**src/rtl/candidate_window_collector_pkg.sv**
```systemverilog
`default_nettype none
// ============================================================================
// Module   : face_detect_pkg
// Purpose  : Shared widths, collector state encoding, coordinate-pair type
//            and the absolute-difference helper used by duplicate detection.
// Revision : 1.0 - initial release
// ============================================================================
package face_detect_pkg;

  localparam int DATA_WIDTH_12 = 12;
  localparam int DATA_WIDTH_8  = 8;

  // Frame sequencing states
  typedef enum logic [0:0] {
    COLLECT = 1'b0,
    CLOSE   = 1'b1
  } state_e;

  // One stored candidate position (window top-left, original frame)
  typedef struct packed {
    logic [DATA_WIDTH_12-1:0] x;
    logic [DATA_WIDTH_12-1:0] y;
  } coord_t;

  // Unsigned |a - b| computed one bit wider so nothing wraps
  function automatic logic [DATA_WIDTH_12:0] abs_diff(
    input logic [DATA_WIDTH_12-1:0] a,
    input logic [DATA_WIDTH_12-1:0] b
  );
    logic [DATA_WIDTH_12:0] wa;
    logic [DATA_WIDTH_12:0] wb;
    wa = {1'b0, a};
    wb = {1'b0, b};
    return (wa >= wb) ? (wa - wb) : (wb - wa);
  endfunction

endpackage
`default_nettype wire

```
**src/rtl/candidate_window_collector_if.sv**
```systemverilog
`default_nettype none
// ============================================================================
// Module   : candidate_window_collector_if
// Purpose  : Bundles the cascade-result inputs, frame strobes, FIFO read
//            side and statistics outputs of the candidate collector.
// Revision : 1.0 - initial release
// ============================================================================
interface candidate_window_collector_if #(
  parameter int FIFO_ADDR_WIDTH = 4
);
  import face_detect_pkg::*;

  logic                       i_frame_start;
  logic                       i_frame_end;
  logic                       i_inspect_done;
  logic                       i_candidate;
  logic [DATA_WIDTH_12-1:0]   i_window_x;
  logic [DATA_WIDTH_12-1:0]   i_window_y;
  logic                       i_read;
  logic                       o_valid;
  logic [DATA_WIDTH_12-1:0]   o_x;
  logic [DATA_WIDTH_12-1:0]   o_y;
  logic [FIFO_ADDR_WIDTH:0]   o_fill;
  logic [DATA_WIDTH_8-1:0]    o_hit_count;
  logic [DATA_WIDTH_8-1:0]    o_suppressed_count;
  logic                       o_overflow;
  logic                       o_frame_done;

  // Upstream cascade / host side
  modport master (
    output i_frame_start, i_frame_end, i_inspect_done, i_candidate,
           i_window_x, i_window_y, i_read,
    input  o_valid, o_x, o_y, o_fill, o_hit_count, o_suppressed_count,
           o_overflow, o_frame_done
  );

  // Collector side
  modport slave (
    input  i_frame_start, i_frame_end, i_inspect_done, i_candidate,
           i_window_x, i_window_y, i_read,
    output o_valid, o_x, o_y, o_fill, o_hit_count, o_suppressed_count,
           o_overflow, o_frame_done
  );

endinterface
`default_nettype wire

```
**src/rtl/candidate_window_collector_fifo.sv**
```systemverilog
`default_nettype none
// ============================================================================
// Module   : candidate_fifo
// Purpose  : First-word-fall-through synchronous FIFO of coordinate pairs.
//            A write while full is only accepted when a pop happens in the
//            same cycle; a pop while empty is ignored.
// Revision : 1.0 - initial release
// ============================================================================
module candidate_fifo
  import face_detect_pkg::*;
#(
  parameter int DEPTH      = 16,
  parameter int ADDR_WIDTH = 4
) (
  input  logic                  clk,
  input  logic                  reset,
  input  logic                  wr_i,
  input  coord_t                wr_data_i,
  input  logic                  rd_i,
  output coord_t                rd_data_o,
  output logic                  full_o,
  output logic                  empty_o,
  output logic [ADDR_WIDTH:0]   fill_o
);

  localparam logic [ADDR_WIDTH:0]   C_DEPTH    = (ADDR_WIDTH+1)'(DEPTH);
  localparam logic [ADDR_WIDTH:0]   C_FILL_ONE = 1;
  localparam logic [ADDR_WIDTH-1:0] C_PTR_ONE  = 1;

  coord_t                mem_q [DEPTH];
  logic [ADDR_WIDTH-1:0] wr_ptr_q;
  logic [ADDR_WIDTH-1:0] rd_ptr_q;
  logic [ADDR_WIDTH:0]   fill_q;
  logic [ADDR_WIDTH:0]   fill_d;
  logic                  w_rd_eff;
  logic                  w_wr_eff;

  assign empty_o   = (fill_q == '0);
  assign full_o    = (fill_q == C_DEPTH);
  assign fill_o    = fill_q;
  assign rd_data_o = mem_q[rd_ptr_q];

  // A pop frees a slot in the same cycle, so full+read+write keeps the entry
  assign w_rd_eff = rd_i & ~empty_o;
  assign w_wr_eff = wr_i & (~full_o | w_rd_eff);

  // Occupancy next-state
  always_comb begin
    fill_d = fill_q;
    case ({w_wr_eff, w_rd_eff})
      2'b10:   fill_d = fill_q + C_FILL_ONE;
      2'b01:   fill_d = fill_q - C_FILL_ONE;
      default: fill_d = fill_q;
    endcase
  end

  // Pointer and occupancy registers; pointers wrap naturally at DEPTH
  always_ff @(posedge clk) begin
    if (reset) begin
      wr_ptr_q <= '0;
      rd_ptr_q <= '0;
      fill_q   <= '0;
    end else begin
      if (w_wr_eff) wr_ptr_q <= wr_ptr_q + C_PTR_ONE;
      if (w_rd_eff) rd_ptr_q <= rd_ptr_q + C_PTR_ONE;
      fill_q <= fill_d;
    end
  end

  // Storage array, contents are don't-care until written
  always_ff @(posedge clk) begin
    if (w_wr_eff) mem_q[wr_ptr_q] <= wr_data_i;
  end

endmodule
`default_nettype wire

```
**src/rtl/candidate_window_collector.sv**
```systemverilog
`default_nettype none
// ============================================================================
// Module   : candidate_window_collector
// Purpose  : Detects cascade inspect-done edges, suppresses hits close to the
//            last stored hit, queues accepted positions in an FWFT FIFO and
//            keeps per-frame hit/suppress/overflow statistics.
// Revision : 1.0 - initial release
// ============================================================================
module candidate_window_collector
  import face_detect_pkg::*;
#(
  parameter int FIFO_DEPTH      = 16,
  parameter int FIFO_ADDR_WIDTH = 4,
  parameter int SUPPRESS_DIST   = 2
) (
  input  logic                          clk,
  input  logic                          reset,
  candidate_window_collector_if.slave   bus
);

  localparam logic [DATA_WIDTH_12:0]  C_DIST        = (DATA_WIDTH_12+1)'(SUPPRESS_DIST);
  localparam bit                      C_SUPPRESS_EN = (SUPPRESS_DIST != 0);
  localparam logic [DATA_WIDTH_8-1:0] C_CNT_ONE     = 1;
  localparam logic [DATA_WIDTH_8-1:0] C_CNT_MAX     = '1;

  // Event detect and stage-1 sample
  logic   inspect_prev_q;
  logic   s1_cand_q;
  coord_t s1_coord_q;
  logic   w_event;

  // Suppression reference and statistics
  coord_t                  last_q,  last_d;
  logic                    ref_q,   ref_d;
  logic [DATA_WIDTH_8-1:0] hit_q,   hit_d;
  logic [DATA_WIDTH_8-1:0] supp_q,  supp_d;
  logic                    ovf_q,   ovf_d;

  // Frame sequencing
  state_e state_q, state_d;
  logic   done_q,  done_d;

  // FIFO hookup
  coord_t                   w_head;
  logic                     w_full;
  logic                     w_empty;
  logic [FIFO_ADDR_WIDTH:0] w_fill;
  logic                     w_dup;
  logic                     w_accept;
  logic                     w_drop;

  assign w_event = bus.i_inspect_done & ~inspect_prev_q;

  // Capture the window result on the inspect-done rising edge
  always_ff @(posedge clk) begin
    if (reset) begin
      inspect_prev_q <= 1'b0;
      s1_cand_q      <= 1'b0;
      s1_coord_q     <= '0;
    end else begin
      inspect_prev_q <= bus.i_inspect_done;
      s1_cand_q      <= w_event & bus.i_candidate;
      s1_coord_q     <= '{x: bus.i_window_x, y: bus.i_window_y};
    end
  end

  assign w_dup = C_SUPPRESS_EN & ref_q
               & (abs_diff(s1_coord_q.x, last_q.x) <= C_DIST)
               & (abs_diff(s1_coord_q.y, last_q.y) <= C_DIST);

  assign w_accept = s1_cand_q & ~w_dup;
  // Full implies non-empty, so any read in this cycle makes room
  assign w_drop   = w_accept & w_full & ~bus.i_read;

  // Reference/statistics next-state; a frame start overrides stage-1 updates
  always_comb begin
    last_d = last_q;
    ref_d  = ref_q;
    hit_d  = hit_q;
    supp_d = supp_q;
    ovf_d  = ovf_q;
    if (w_accept) begin
      last_d = s1_coord_q;
      ref_d  = 1'b1;
      if (hit_q != C_CNT_MAX) hit_d = hit_q + C_CNT_ONE;
    end
    if (s1_cand_q && w_dup && (supp_q != C_CNT_MAX)) supp_d = supp_q + C_CNT_ONE;
    if (w_drop) ovf_d = 1'b1;
    if (bus.i_frame_start) begin
      ref_d  = 1'b0;
      hit_d  = '0;
      supp_d = '0;
      ovf_d  = 1'b0;
    end
  end

  // Reference/statistics registers
  always_ff @(posedge clk) begin
    if (reset) begin
      last_q <= '0;
      ref_q  <= 1'b0;
      hit_q  <= '0;
      supp_q <= '0;
      ovf_q  <= 1'b0;
    end else begin
      last_q <= last_d;
      ref_q  <= ref_d;
      hit_q  <= hit_d;
      supp_q <= supp_d;
      ovf_q  <= ovf_d;
    end
  end

  // Frame FSM next-state: CLOSE holds one cycle to let stage 1 drain
  always_comb begin
    state_d = state_q;
    done_d  = 1'b0;
    case (state_q)
      COLLECT: if (bus.i_frame_end) state_d = CLOSE;
      CLOSE: begin
        state_d = COLLECT;
        done_d  = 1'b1;
      end
      default: state_d = COLLECT;
    endcase
  end

  // Frame FSM state and registered done pulse
  always_ff @(posedge clk) begin
    if (reset) begin
      state_q <= COLLECT;
      done_q  <= 1'b0;
    end else begin
      state_q <= state_d;
      done_q  <= done_d;
    end
  end

  candidate_fifo #(
    .DEPTH      (FIFO_DEPTH),
    .ADDR_WIDTH (FIFO_ADDR_WIDTH)
  ) u_fifo (
    .clk       (clk),
    .reset     (reset),
    .wr_i      (w_accept),
    .wr_data_i (s1_coord_q),
    .rd_i      (bus.i_read),
    .rd_data_o (w_head),
    .full_o    (w_full),
    .empty_o   (w_empty),
    .fill_o    (w_fill)
  );

  // Head is forced to zero while empty so outputs are clean out of reset
  assign bus.o_valid            = ~w_empty;
  assign bus.o_x                = w_empty ? '0 : w_head.x;
  assign bus.o_y                = w_empty ? '0 : w_head.y;
  assign bus.o_fill             = w_fill;
  assign bus.o_hit_count        = hit_q;
  assign bus.o_suppressed_count = supp_q;
  assign bus.o_overflow         = ovf_q;
  assign bus.o_frame_done       = done_q;

endmodule
`default_nettype wire

```
**src/flat_wrapper.sv**
```systemverilog
// flat-port wrapper written by rule: the top's interface ports become plain ports
module candidate_window_collector_flat import face_detect_pkg::*;
#(
  parameter int FIFO_DEPTH      = 16,
  parameter int FIFO_ADDR_WIDTH = 4,
  parameter int SUPPRESS_DIST   = 2
)
  (clk, reset, bus_i_frame_start, bus_i_frame_end, bus_i_inspect_done, bus_i_candidate, bus_i_window_x, bus_i_window_y, bus_i_read, bus_o_valid, bus_o_x, bus_o_y, bus_o_fill, bus_o_hit_count, bus_o_suppressed_count, bus_o_overflow, bus_o_frame_done);
  candidate_window_collector_if #(.FIFO_ADDR_WIDTH(FIFO_ADDR_WIDTH)) bus_i ();
  input  logic clk;
  input  logic reset;
  input wire logic [$bits(bus_i.i_frame_start)-1:0] bus_i_frame_start;
  input wire logic [$bits(bus_i.i_frame_end)-1:0] bus_i_frame_end;
  input wire logic [$bits(bus_i.i_inspect_done)-1:0] bus_i_inspect_done;
  input wire logic [$bits(bus_i.i_candidate)-1:0] bus_i_candidate;
  input wire logic [$bits(bus_i.i_window_x)-1:0] bus_i_window_x;
  input wire logic [$bits(bus_i.i_window_y)-1:0] bus_i_window_y;
  input wire logic [$bits(bus_i.i_read)-1:0] bus_i_read;
  output wire logic [$bits(bus_i.o_valid)-1:0] bus_o_valid;
  output wire logic [$bits(bus_i.o_x)-1:0] bus_o_x;
  output wire logic [$bits(bus_i.o_y)-1:0] bus_o_y;
  output wire logic [$bits(bus_i.o_fill)-1:0] bus_o_fill;
  output wire logic [$bits(bus_i.o_hit_count)-1:0] bus_o_hit_count;
  output wire logic [$bits(bus_i.o_suppressed_count)-1:0] bus_o_suppressed_count;
  output wire logic [$bits(bus_i.o_overflow)-1:0] bus_o_overflow;
  output wire logic [$bits(bus_i.o_frame_done)-1:0] bus_o_frame_done;
  assign bus_i.i_frame_start = bus_i_frame_start;
  assign bus_i.i_frame_end = bus_i_frame_end;
  assign bus_i.i_inspect_done = bus_i_inspect_done;
  assign bus_i.i_candidate = bus_i_candidate;
  assign bus_i.i_window_x = bus_i_window_x;
  assign bus_i.i_window_y = bus_i_window_y;
  assign bus_i.i_read = bus_i_read;
  assign bus_o_valid = bus_i.o_valid;
  assign bus_o_x = bus_i.o_x;
  assign bus_o_y = bus_i.o_y;
  assign bus_o_fill = bus_i.o_fill;
  assign bus_o_hit_count = bus_i.o_hit_count;
  assign bus_o_suppressed_count = bus_i.o_suppressed_count;
  assign bus_o_overflow = bus_i.o_overflow;
  assign bus_o_frame_done = bus_i.o_frame_done;
  candidate_window_collector #(.FIFO_DEPTH(FIFO_DEPTH), .FIFO_ADDR_WIDTH(FIFO_ADDR_WIDTH), .SUPPRESS_DIST(SUPPRESS_DIST)) u_core (.clk(clk), .reset(reset), .bus(bus_i));
endmodule
```
**config.mk**
```make
export PLATFORM = ihp-sg13g2
export DESIGN_NAME = candidate_window_collector_flat
export DESIGN_NICKNAME = d
export VERILOG_FILES = /design/src/rtl/candidate_window_collector_pkg.sv /design/src/rtl/candidate_window_collector_if.sv /design/src/rtl/candidate_window_collector_fifo.sv /design/src/rtl/candidate_window_collector.sv /design/src/flat_wrapper.sv
export SDC_FILE = /design/constraint.sdc
export NUM_CORES = 1
export LEC_CHECK = 0
export ABC_AREA = 1
export BUFFER_PORTS_ARGS = -buffer_cell sg13g2_buf_2
export CORE_MARGIN = 20
export CORE_UTILIZATION = 50
export CTS_BUF_LIST = sg13g2_buf_2 sg13g2_buf_4 sg13g2_buf_8
export CTS_CLUSTER_SIZE = 6
export DETAILED_ROUTE_END_ITERATION = 10
export PLACE_DENSITY = 0.69
export SKIP_LAST_GASP = 1
export SLEW_MARGIN = 25
export SYNTH_ARGS = -nofsm -noshare
export SYNTH_HDL_FRONTEND = slang
export SYNTH_SLANG_ARGS = --single-unit
```
**constraint.sdc**
```tcl
create_clock -name clk -period 2.89 [get_ports clk]
set_clock_uncertainty 0.15 [all_clocks]
set_input_delay 0.4335 -clock clk [delete_from_list [all_inputs] [get_ports clk]]
set_output_delay 0.4335 -clock clk [all_outputs]
set_load 0.02 [all_outputs]
```
==> results of run 1 <==
==> path summary, 6_finish.rpt <==
| path | slack, ns | end | cells past startpoint |
|---|---|---|---|
| max reg2reg | -0.02 | u_core.u_fifo.mem_q[9][10]$_DFFE_PP_ | 31 |
| min | 0.07 | u_core.s1_coord_q[11]$_SDFF_PP0_ | 2 |
| min reg2reg | 0.07 | u_core.s1_cand_q$_SDFF_PP0_ | 1 |
| max | -0.02 | u_core.u_fifo.mem_q[9][10]$_DFFE_PP_ | 31 |
==> placed cells by master (no fill, tap or decap), drive strengths merged <==
| cell type | count |
|---|---|
| a21o | 72 |
| a21oi | 272 |
| a221oi | 4 |
| a22oi | 2 |
| and2 | 5 |
| and3 | 7 |
| buf | 652 |
| dfrbpq | 471 |
| inv | 284 |
| nand2 | 546 |
| nand2b | 17 |
| nand3 | 109 |
| nand3b | 1 |
| nand4 | 1 |
| nor2 | 117 |
| nor2b | 43 |
| nor3 | 32 |
| nor4 | 2 |
| o21ai | 632 |
| tiehi | 471 |
| xnor2 | 12 |
| xor2 | 2 |
==> power breakdown <==
| group | internal (mW) | total (mW) | switching [mW] |
|---|---|---|---|
| combinational | 1.09 | 3.01 | 1.92 |
| clock | 2.49 | 4.28 | 1.79 |
| sequential | 9.10 | 9.22 | 0.119 |
==> registers in the layout, indices dropped and copies added, names as in the netlist, named ones only <==
register	cells
u_core.u_fifo.mem_q	384
u_core.last_q	24
u_core.s1_coord_q	24
u_core.bus.o_hit_count	8
u_core.bus.o_suppressed_count	8
u_core.u_fifo.fill_o	5
u_core.u_fifo.rd_ptr_q	4
u_core.u_fifo.wr_ptr_q	4
u_core.bus.o_frame_done	1
u_core.bus.o_overflow	1
u_core.inspect_prev_q	1
u_core.ref_q	1
u_core.s1_cand_q	1
u_core.state_q	1
==> kinds of logic after synthesis <==
family,synth area share (%)
xor gates and xnor gates,0.462
DFF,52.5
AOI/OAI and AO/OA,20.9
and+or+nand+nor,16.3
buffers and inverters,9.77
other,0.0165
==> metal layers <==
layer	vias up	track usage, %	wire length, um
Metal5	-	0	23
Metal4	2	0.184	4530
Metal3	679	17.4	42700
Metal2	10000	25.1	49400
Metal1	11100	-	-
==> per-stage QoR <==
step	util, %	area [sq um]	hold WS, ns
finish	64.5	55600	0.0695
global route	64.5	55600	0.0221
detailed placement	56.3	48500	0.0751
global placement	56.3	48500	0.0723
floorplan	-	47400	0.0679
CTS	59.3	51100	0.0353
==> worst max-delay path: cells and delay by family, from the launching register on <==
kind | cells | cell delay (ns)
simple gates | 10 | 0.80
xor+xnor | 1 | 0.14
buf+inv | 19 | 1.36
flops | 1 | 0.21
compound gates | 1 | 0.11
==> cell type report <==
| type | instances | area (sq um) |
|---|---|---|
| fill | 4216 | 30600 |
| inverter | 284 | 1760 |
| tie | 471 | 3420 |
| clock buffer | 98 | 2310 |
| sequential | 471 | 23100 |
| timing repair buffer | 554 | 8120 |
| multi-input combinational | 1876 | 16900 |
==> what timing repair did <==
item | in CTS | in global routing
setup endpoints to repair | 308 | 431
gates resized for setup | 50 | 430
pin swaps | 6 | 47
setup buffers | 11 | 118
==> reports/summary.txt, run 1 <==
Clock Tree Root -> buf_8
PD cells -> 297 mW/mm^2
1st-iter DRT viols -> 1245
Leak -> 2290 nW
crit path launch type -> flop
final WL -> 96600 um
Least-Margin Pin Slew -> 0.356 ns
most area-hungry cell type in the Yosys netlist -> dfrbpq_1
Crit Path Class -> flop to flop
Initial DRT Pass Iterations -> 5
Syn Inst Count -> 2851
CP max stage delay -> 0.21 ns
Rel. slew slack -> 85.8%
crit-path max FO -> 6
Final ANT Viol Nets -> 0
RSZ-0062 raised after global routing -> true
synthesized area -> 0.0439 sq mm
post-route minimum period -> 2.91 ns
failing checks -> max-fanout violations, negative setup slack
Overflow after GRT -> 0
most frequent cell after synthesis -> o21ai_1
status -> complete, but fails checks
final setup TNS -> -0.0684 ns
hold_sp -> bus_i_window_y[11]
Vias -> 21800
CTS tree -> built
first-pass GRT wire length -> 141000 um
Avg WL per Cell -> 25.7 um
hold buffers post-CTS -> 0
final net count -> 3785
initial antenna violation count -> 0
RR Startpoint -> u_core.s1_coord_q[6]$_SDFF_PP0_
CP max-delay cell -> dfrbpq_2
Core Box Area -> 0.0862 sq mm
Max IR drop VDD -> 6.35 mV
CP Data Required Time -> 2.95 ns
most area-consuming cells after synthesis -> dfrbpq_1 (53%), o21ai_1 (13%), nand2_1 (8.1%)
most common library cells after synthesis -> o21ai_1 (632), nand2_1 (493), dfrbpq_1 (471)
Max clock buf depth -> 3
GP Congestion -> 0.506
dpl hpwl -> 69900 um
Vias per Instance -> 5.81
YS warnings -> 1
clock latency on the worst-skew pair -> 0.36 ns
clk slew on worst S/H paths -> 0.03 ns
top_reg_cell synth -> dfrbpq_1
CTS sink cnt -> 471
die footprint -> 0.113 sq mm
Pwr Total -> 16.5 mW
flop and latch count out of synthesis -> 471
post-synth top area share -> 52.5%
HP Class -> input port to flop
Synth cell types -> 34
Total Routing Usage GR -> 10.5%
Place WS -> -0.141 ns
H-tree Lvls -> 4
worst path arrival time -> 2.97 ns
crit-path most repeated cell -> buf_1
crit path from -> u_core.s1_coord_q[6]$_SDFF_PP0_
Worst Setup End Kind -> flop
Port Buffers -> 78
largest net degree at the start of global routing -> 17
final setup fails -> 8
Avg Cell Area, Syn -> 15.4 sq um
Non-Filler Instances -> 3754
Max Cap Viol -> 0
Rows -> 77
post-synthesis sequential area ratio -> 52.5%
tap cells -> 0
vias in the first global route -> 20900
residual DRC count -> 0
share of cells above drive strength 1 -> 16.2%
Placed Cells -> 3529
final worst-path cycle share -> 101%
diodes inserted -> 0
Num CTS Buffers -> 96
synthesis-to-layout area growth -> 26.5%
max-fanout violation count -> 1
Final Hold Viols -> 0
DIE WIDTH -> 336 um
Highest Clock Rate -> 344 MHz
worst setup margin -> -0.0191 ns
Die Ht -> 336 um
# IOs -> 79
Initial Util -> 51.0%
max-slew violation count -> 0
(Power assumes the default switching activity.)
==> run 2: changes to the inputs <==
clock period = 3.8 ns   (was 2.89 ns; I/O delays follow)
==> run 2 against run 1 <==
  * Fmax shrank 14%
  * Register-to-register slack better by 0.42 ns
  * Worst hold slack better by 0.019 ns
  * Design area down 9.8%
  * Via count down 4.3%
  * Worst setup slack improved by 0.42 ns
  * Flip-flop and latch count unchanged
  * Count of clock-buffer cells in the layout unchanged
  * Die area is the same
  * The run ends with max-fanout violations unresolved
  * Sequential power decreased by 24%
  * Combinational power decreased by 29%
==> reports/summary.txt, run 2 (synthesized netlist as in run 1, its figures left out) <==
CP max-delay cell -> dfrbpq_1 (was dfrbpq_2)
Core Box Area -> 0.0862 sq mm (unchanged)
initial antenna violation count -> 0 (unchanged)
Port Buffers -> 78 (unchanged)
crit-path most repeated cell -> nand2_2 (was buf_1)
final WL -> 89800 um (was 96600 um)
diodes inserted -> 0 (unchanged)
Placed Cells -> 3491 (was 3529)
Leak -> 2460 nW (was 2290 nW)
Least-Margin Pin Slew -> 0.318 ns (was 0.356 ns)
Rows -> 77 (unchanged)
final net count -> 3620 (was 3785)
Die Ht -> 336 um (unchanged)
Initial DRT Pass Iterations -> 5 (unchanged)
Vias per Instance -> 5.82 (was 5.81)
status -> complete, but fails checks (unchanged)
Vias -> 20900 (was 21800)
Non-Filler Instances -> 3589 (was 3754)
GP Congestion -> 0.515 (was 0.506)
Highest Clock Rate -> 295 MHz (was 344 MHz)
Overflow after GRT -> 0 (unchanged)
fillers -> 4756 (was 4216)
commonest non-fill, non-tap cells in the layout -> o21ai_1 (632), nand2_1 (493), dfrbpq_1 (471), tiehi (471), buf_1 (285) (was o21ai_1 (632), tiehi (471), dfrbpq_1 (452), nand2_1 (430), buf_1 (284))
Rel. slew slack -> 87.3% (was 85.8%)
H-tree Lvls -> 4 (unchanged)
synthesis-to-layout area growth -> 14.1% (was 26.5%)
crit-path max FO -> 8 (was 6)
CTS tree -> built (unchanged)
Worst Setup End Kind -> flop (unchanged)
FF-to-FF End -> u_core.u_fifo.mem_q[11][15]$_DFFE_PP_ (was u_core.u_fifo.mem_q[9][10]$_DFFE_PP_)
worst path arrival time -> 3.48 ns (was 2.97 ns)
Num CTS Buffers -> 96 (unchanged)
FF-to-FF setup slack -> 0.40 ns (was -0.02 ns)
Avg WL per Cell -> 25.0 um (was 25.7 um)
hold buffers post-CTS -> 0 (unchanged)
largest net degree at the start of global routing -> 17 (unchanged)
setup repair bufs after CTS -> 0 (was 11)
final setup fails -> 0 (was 8)
Initial Util -> 51.0% (unchanged)
Final Hold Viols -> 0 (unchanged)
R2R depth -> 30 (was 31)
CTS sink cnt -> 471 (unchanged)
most common cell after layout, fill and taps aside -> o21ai_1 (unchanged)
die footprint -> 0.113 sq mm (unchanged)
clock latency on the worst-skew pair -> 0.38 ns (was 0.36 ns)
max-slew violation count -> 0 (unchanged)
final worst-path cycle share -> 89.3% (was 101%)
Worst Hold Path Cells -> 1 (was 2)
first-pass GRT wire length -> 139000 um (was 141000 um)
Final ANT Viol Nets -> 0 (unchanged)
Clock Tree Root -> buf_8 (unchanged)
CP Data Required Time -> 3.88 ns (was 2.95 ns)
Hold Path Sink -> u_core.s1_cand_q$_SDFF_PP0_ (was u_core.s1_coord_q[11]$_SDFF_PP0_)
residual DRC count -> 0 (unchanged)
CP bufs+invs -> 6 (was 19)
failing checks -> max-fanout violations (was max-fanout violations, negative setup slack)
crit path launch type -> flop (unchanged)
# IOs -> 79 (unchanged)
CP max stage delay -> 0.25 ns (was 0.21 ns)
hold_sp -> u_core.inspect_prev_q$_SDFF_PP0_ (was bus_i_window_y[11])
largest register by flop count -> u_core.u_fifo.mem_q (unchanged)
HP Class -> flop to flop (was input port to flop)
Max Cap Viol -> 0 (unchanged)
Crit Path Class -> flop to flop (unchanged)
clk slew on worst S/H paths -> 0.03 ns (about the same)
RR Startpoint -> u_core.s1_coord_q[6]$_SDFF_PP0_ (unchanged)
number of flip-flops in the largest register -> 384 (unchanged)
Max IR drop VDD -> 7.60 mV (was 6.35 mV)
tap cells -> 0 (unchanged)
RSZ-0062 raised after global routing -> false (was true)
Finished Core Util -> 58.2% (was 64.5%)
1st-iter DRT viols -> 963 (was 1245)
share of cells above drive strength 1 -> 9.17% (was 16.2%)
dpl hpwl -> 69100 um (was 69900 um)
DIE WIDTH -> 336 um (unchanged)
post-route minimum period -> 3.40 ns (was 2.91 ns)
biggest regs -> u_core.u_fifo.mem_q x384, u_core.last_q x24, u_core.s1_coord_q x24 (unchanged)
# resized after CTS -> 0 (was 50)
Max clock buf depth -> 3 (unchanged)
max-fanout violation count -> 1 (unchanged)
Total Routing Usage GR -> 10.4% (was 10.5%)
vias in the first global route -> 21000 (was 20900)
Crit path max-delay family -> simple AND/OR/NAND/NOR gates (was buffers and inverters)
final setup TNS -> 0 ns (was -0.0684 ns)
PD cells -> 247 mW/mm^2 (was 297 mW/mm^2)
[run 2: worst max path at each step]
stage,cells after the start,to,startpoint,slack (ns)
after floorplan,31,u_core.u_fifo.mem_q[15][22]$_DFFE_PP_,u_core.s1_coord_q[6]$_SDFF_PP0_,1.23
after global placement,30,u_core.u_fifo.mem_q[3][16]$_DFFE_PP_,u_core.s1_coord_q[6]$_SDFF_PP0_,0.56
after detailed placement,32,u_core.u_fifo.mem_q[3][16]$_DFFE_PP_,u_core.s1_coord_q[13]$_SDFF_PP0_,0.45
after CTS,32,u_core.u_fifo.mem_q[3][16]$_DFFE_PP_,u_core.s1_coord_q[13]$_SDFF_PP0_,0.43
after global routing,31,u_core.u_fifo.mem_q[13][10]$_DFFE_PP_,u_core.s1_coord_q[13]$_SDFF_PP0_,0.09
final,30,u_core.u_fifo.mem_q[11][15]$_DFFE_PP_,u_core.s1_coord_q[6]$_SDFF_PP0_,0.40
[run 2: through the flow]
stage / power [mW] / area, sq um / hold slack [ns] / setup slack [ns]
after floorplan: 8.46 / 47400 / 0.0679 / 1.23
after global placement: 9.16 / 47800 / 0.0728 / 0.562
after detailed placement: 9.18 / 47800 / 0.0778 / 0.454
after CTS: 12.4 / 50200 / 0.0861 / 0.432
after global routing: 12.9 / 50200 / 0.0969 / 0.0902
final: 12.4 / 50200 / 0.0890 / 0.405
[run 2: layer usage]
layer / wire, um / up-vias / share of wire, % / global-route usage, %
Metal4: 3420 / 7 / 3.8 / 0.361
Metal2: 46200 / 9565 / 51 / 25.1
Metal3: 40200 / 532 / 45 / 16.9
Metal5: 15 / - / 0.017 / 0
Metal1: - / 10800 / - / -
[run 2: area by class of cell]
class                   instances  area (sq um)  area share [%]
multi-input cells            1876         16600            33.0
repair buffers                389          3050            6.08
flip-flops and latches        471         23100            46.0
clock buffers                  98          2310            4.61
tie cells                     471          3420            6.81
inverters                     284          1740            3.46
[run 2: where the power goes]
| part | total, mW | internal, mW | switching (mW) |
|---|---|---|---|
| logic | 2.13 | 0.732 | 1.40 |
| registers | 6.99 | 6.92 | 0.0770 |
| clock network | 3.24 | 1.89 | 1.35 |
==> run 3: changes to the inputs <==
CORE_UTILIZATION = 40   (was 50)
PLACE_DENSITY = default   (was 0.69)
==> run 3 against run 2 <==
  * The run still ends with max-fanout violations unresolved
  * Register-to-register slack got worse by 0.12 ns
  * Critical path depth fell by 1
  * Die area rose by 22%
  * Global-route usage fell by 1.9 points
  * Total power barely moved
  * Worst hold slack got worse by 0.0087 ns
  * Cell count rose by 0.25%
  * First-iteration DRC count fell by 10%
  * Flip-flop and latch count did not move
  * Count of clock-buffer cells in the layout did not move
  * Clock power barely moved
  * Worst setup slack got worse by 0.12 ns
  * Highest routed layer unchanged
==> reports/summary.txt, run 3 (synthesized netlist as in run 1, its figures left out) <==
max-fanout violation count -> 1 (unchanged)
Clock Tree Root -> buf_8 (unchanged)
RSZ-0062 raised after global routing -> true (was false)
crit path from -> u_core.s1_coord_q[6]$_SDFF_PP0_ (unchanged)
first-pass GRT wire length -> 137000 um (was 139000 um)
Non-Filler Instances -> 3598 (was 3589)
Leak -> 3780 nW (was 2460 nW)
Initial DRT Pass Iterations -> 5 (unchanged)
FF-to-FF End -> u_core.u_fifo.mem_q[12][7]$_DFFE_PP_ (was u_core.u_fifo.mem_q[11][15]$_DFFE_PP_)
Port Buffers -> 78 (unchanged)
Levels on crit path -> 29 (was 30)
Crit path max-delay family -> simple AND/OR/NAND/NOR gates (unchanged)
Vias -> 20200 (was 20900)
FF-to-FF setup slack -> 0.28 ns (was 0.40 ns)
Max IR drop VDD -> 7.38 mV (was 7.60 mV)
Worst Setup End Kind -> flop (unchanged)
Placed Cells -> 3500 (was 3491)
GP Congestion -> 0.491 (was 0.515)
Finished Core Util -> 46.7% (was 58.2%)
Die Ht -> 371 um (was 336 um)
CP Data Required Time -> 3.89 ns (was 3.88 ns)
crit-path max FO -> 8 (unchanged)
Worst setup endpoint -> u_core.u_fifo.mem_q[12][7]$_DFFE_PP_ (was u_core.u_fifo.mem_q[11][15]$_DFFE_PP_)
synthesis-to-layout area growth -> 14.5% (was 14.1%)
CTS tree -> built (unchanged)
grt peak-use layer -> Metal2 (unchanged)
setup repair bufs after CTS -> 0 (unchanged)
crit-path most repeated cell -> nand2_2 (unchanged)
final net count -> 3629 (was 3620)
R2R depth -> 29 (was 30)
dpl hpwl -> 68600 um (was 69100 um)
Rows -> 86 (was 77)
internal power -> 9.54 mW (about the same)
Sw Ratio -> 22.9% (about the same)
DIE WIDTH -> 371 um (was 336 um)
hold buffers post-CTS -> 0 (unchanged)
number of flip-flops in the largest register -> 384 (unchanged)
final setup fails -> 0 (unchanged)
WHS -> 0.0802 ns (was 0.0890 ns)
1st-iter DRT viols -> 862 (was 963)
clock latency on the worst-skew pair -> 0.38 ns (about the same)
Final Hold Viols -> 0 (unchanged)
final worst-path cycle share -> 92.6% (was 89.3%)
NetSw -> 2.83 mW (about the same)
CP max stage delay -> 0.33 ns (was 0.25 ns)
CP max-delay cell -> nand2_2 (was dfrbpq_1)
Core Box Area -> 0.108 sq mm (was 0.0862 sq mm)
Avg WL per Cell -> 25.0 um (about the same)
Num CTS Buffers -> 96 (unchanged)
# resized after CTS -> 0 (unchanged)
largest register by flop count -> u_core.u_fifo.mem_q (unchanged)
initial antenna violation count -> 0 (unchanged)
Least-Margin Pin Slew -> 0.385 ns (was 0.318 ns)
Metal3 usage -> 14.4% (was 16.9%)
status -> complete, but fails checks (unchanged)
max-slew violation count -> 0 (unchanged)
Initial Util -> 40.8% (was 51.0%)
crit path launch type -> flop (unchanged)
Total Routing Usage GR -> 8.48% (was 10.4%)
H-tree Lvls -> 4 (unchanged)
Vias per Instance -> 5.62 (was 5.82)
Seq pwr share -> 56.5% (was 56.6%)
failing checks -> max-fanout violations (unchanged)
Max Cap Viol -> 0 (unchanged)
clk slew on worst S/H paths -> 0.03 ns (about the same)
diodes inserted -> 0 (unchanged)
Comb pwr share -> 17.2% (about the same)
post-route minimum period -> 3.52 ns (was 3.40 ns)
HP Class -> flop to flop (unchanged)
die footprint -> 0.138 sq mm (was 0.113 sq mm)
clock power share -> 26.3% (was 26.2%)
most common cell after layout, fill and taps aside -> o21ai_1 (unchanged)
share of cells above drive strength 1 -> 9.48% (was 9.17%)
GR Util Metal4 -> 0.0214% (was 0.361%)
PD cells -> 246 mW/mm^2 (was 247 mW/mm^2)
Max clock buf depth -> 3 (unchanged)
CTS sink cnt -> 471 (unchanged)
largest net degree at the start of global routing -> 17 (unchanged)
# IOs -> 79 (unchanged)
RR Startpoint -> u_core.s1_coord_q[6]$_SDFF_PP0_ (unchanged)
Metal2 Use GR -> 20.0% (was 25.1%)
Overflow after GRT -> 0 (unchanged)
final setup TNS -> 0 ns (unchanged)
tap cells -> 0 (unchanged)
Pwr Total -> 12.4 mW (about the same)
Highest Clock Rate -> 284 MHz (was 295 MHz)
Crit Path Class -> flop to flop (unchanged)
Final ANT Viol Nets -> 0 (unchanged)
biggest regs -> u_core.u_fifo.mem_q x384, u_core.last_q x24, u_core.s1_coord_q x24 (unchanged)
worst path arrival time -> 3.61 ns (was 3.48 ns)
residual DRC count -> 0 (unchanged)
vias in the first global route -> 20000 (was 21000)
Rel. slew slack -> 84.6% (was 87.3%)
CP bufs+invs -> 7 (was 6)
commonest non-fill, non-tap cells in the layout -> o21ai_1 (632), nand2_1 (492), dfrbpq_1 (471), tiehi (471), buf_1 (283) (was o21ai_1 (632), nand2_1 (493), dfrbpq_1 (471), tiehi (471), buf_1 (285))
final WL -> 90100 um (was 89800 um)
## run 3: cell types whose count changed in the layout (fill, tap and decap cells not counted)
cell,before,now
buf_1,285,283
nand2_2,53,54
buf_2,97,100
nand2_1,493,492
buf_8,98,102
buf_4,7,11
## run 3: layout make-up
class / count / area [sq um]
fillers: 6508 / 57300
repair buffers: 398 / 3220
inverters: 284 / 1740
tie cells: 471 / 3420
multi-input cells: 1876 / 16600
clock buffers: 98 / 2310
flip-flops and latches: 471 / 23100
## run 3: power by group through the flow
stage	registers [mW]	clock network, mW	logic [mW]
2_1_floorplan	7.03	0	1.43
3_5_place_dp	7.06	0	2.14
3_3_place_gp	7.05	0	2.13
5_1_grt	7.00	3.48	2.39
4_1_cts	6.99	3.29	2.15
6_report	6.99	3.25	2.13
## run 3: how the worst min path moves through the flow
| stage | from | endpoint | depth (start not counted) |
|---|---|---|---|
| after floorplan | u_core.inspect_prev_q$_SDFF_PP0_ | u_core.s1_cand_q$_SDFF_PP0_ | 1 |
| after global placement | u_core.inspect_prev_q$_SDFF_PP0_ | u_core.s1_cand_q$_SDFF_PP0_ | 1 |
| after detailed placement | u_core.inspect_prev_q$_SDFF_PP0_ | u_core.s1_cand_q$_SDFF_PP0_ | 1 |
| after CTS | u_core.inspect_prev_q$_SDFF_PP0_ | u_core.s1_cand_q$_SDFF_PP0_ | 1 |
| after global routing | u_core.inspect_prev_q$_SDFF_PP0_ | u_core.s1_cand_q$_SDFF_PP0_ | 1 |
| final | u_core.inspect_prev_q$_SDFF_PP0_ | u_core.s1_cand_q$_SDFF_PP0_ | 1 |
## run 3: layer usage
metal   routed length [um]  vias up  part of all wire (%)
Metal5                  43        -                 0.048
Metal4                2540        4                   2.8
Metal1                   -    10800                     -
Metal3               41700      346                    46
Metal2               45800     9057                    51
## run 3: per-stage QoR
| step | worst slack, ns | cell area [sq um] |
|---|---|---|
| 3_5_place_dp | 0.242 | 48000 |
| 3_3_place_gp | 0.313 | 48000 |
| 5_1_grt | -0.0124 | 50300 |
| 2_1_floorplan | 1.23 | 47400 |
| 6_report | 0.283 | 50300 |
| 4_1_cts | 0.222 | 50300 |
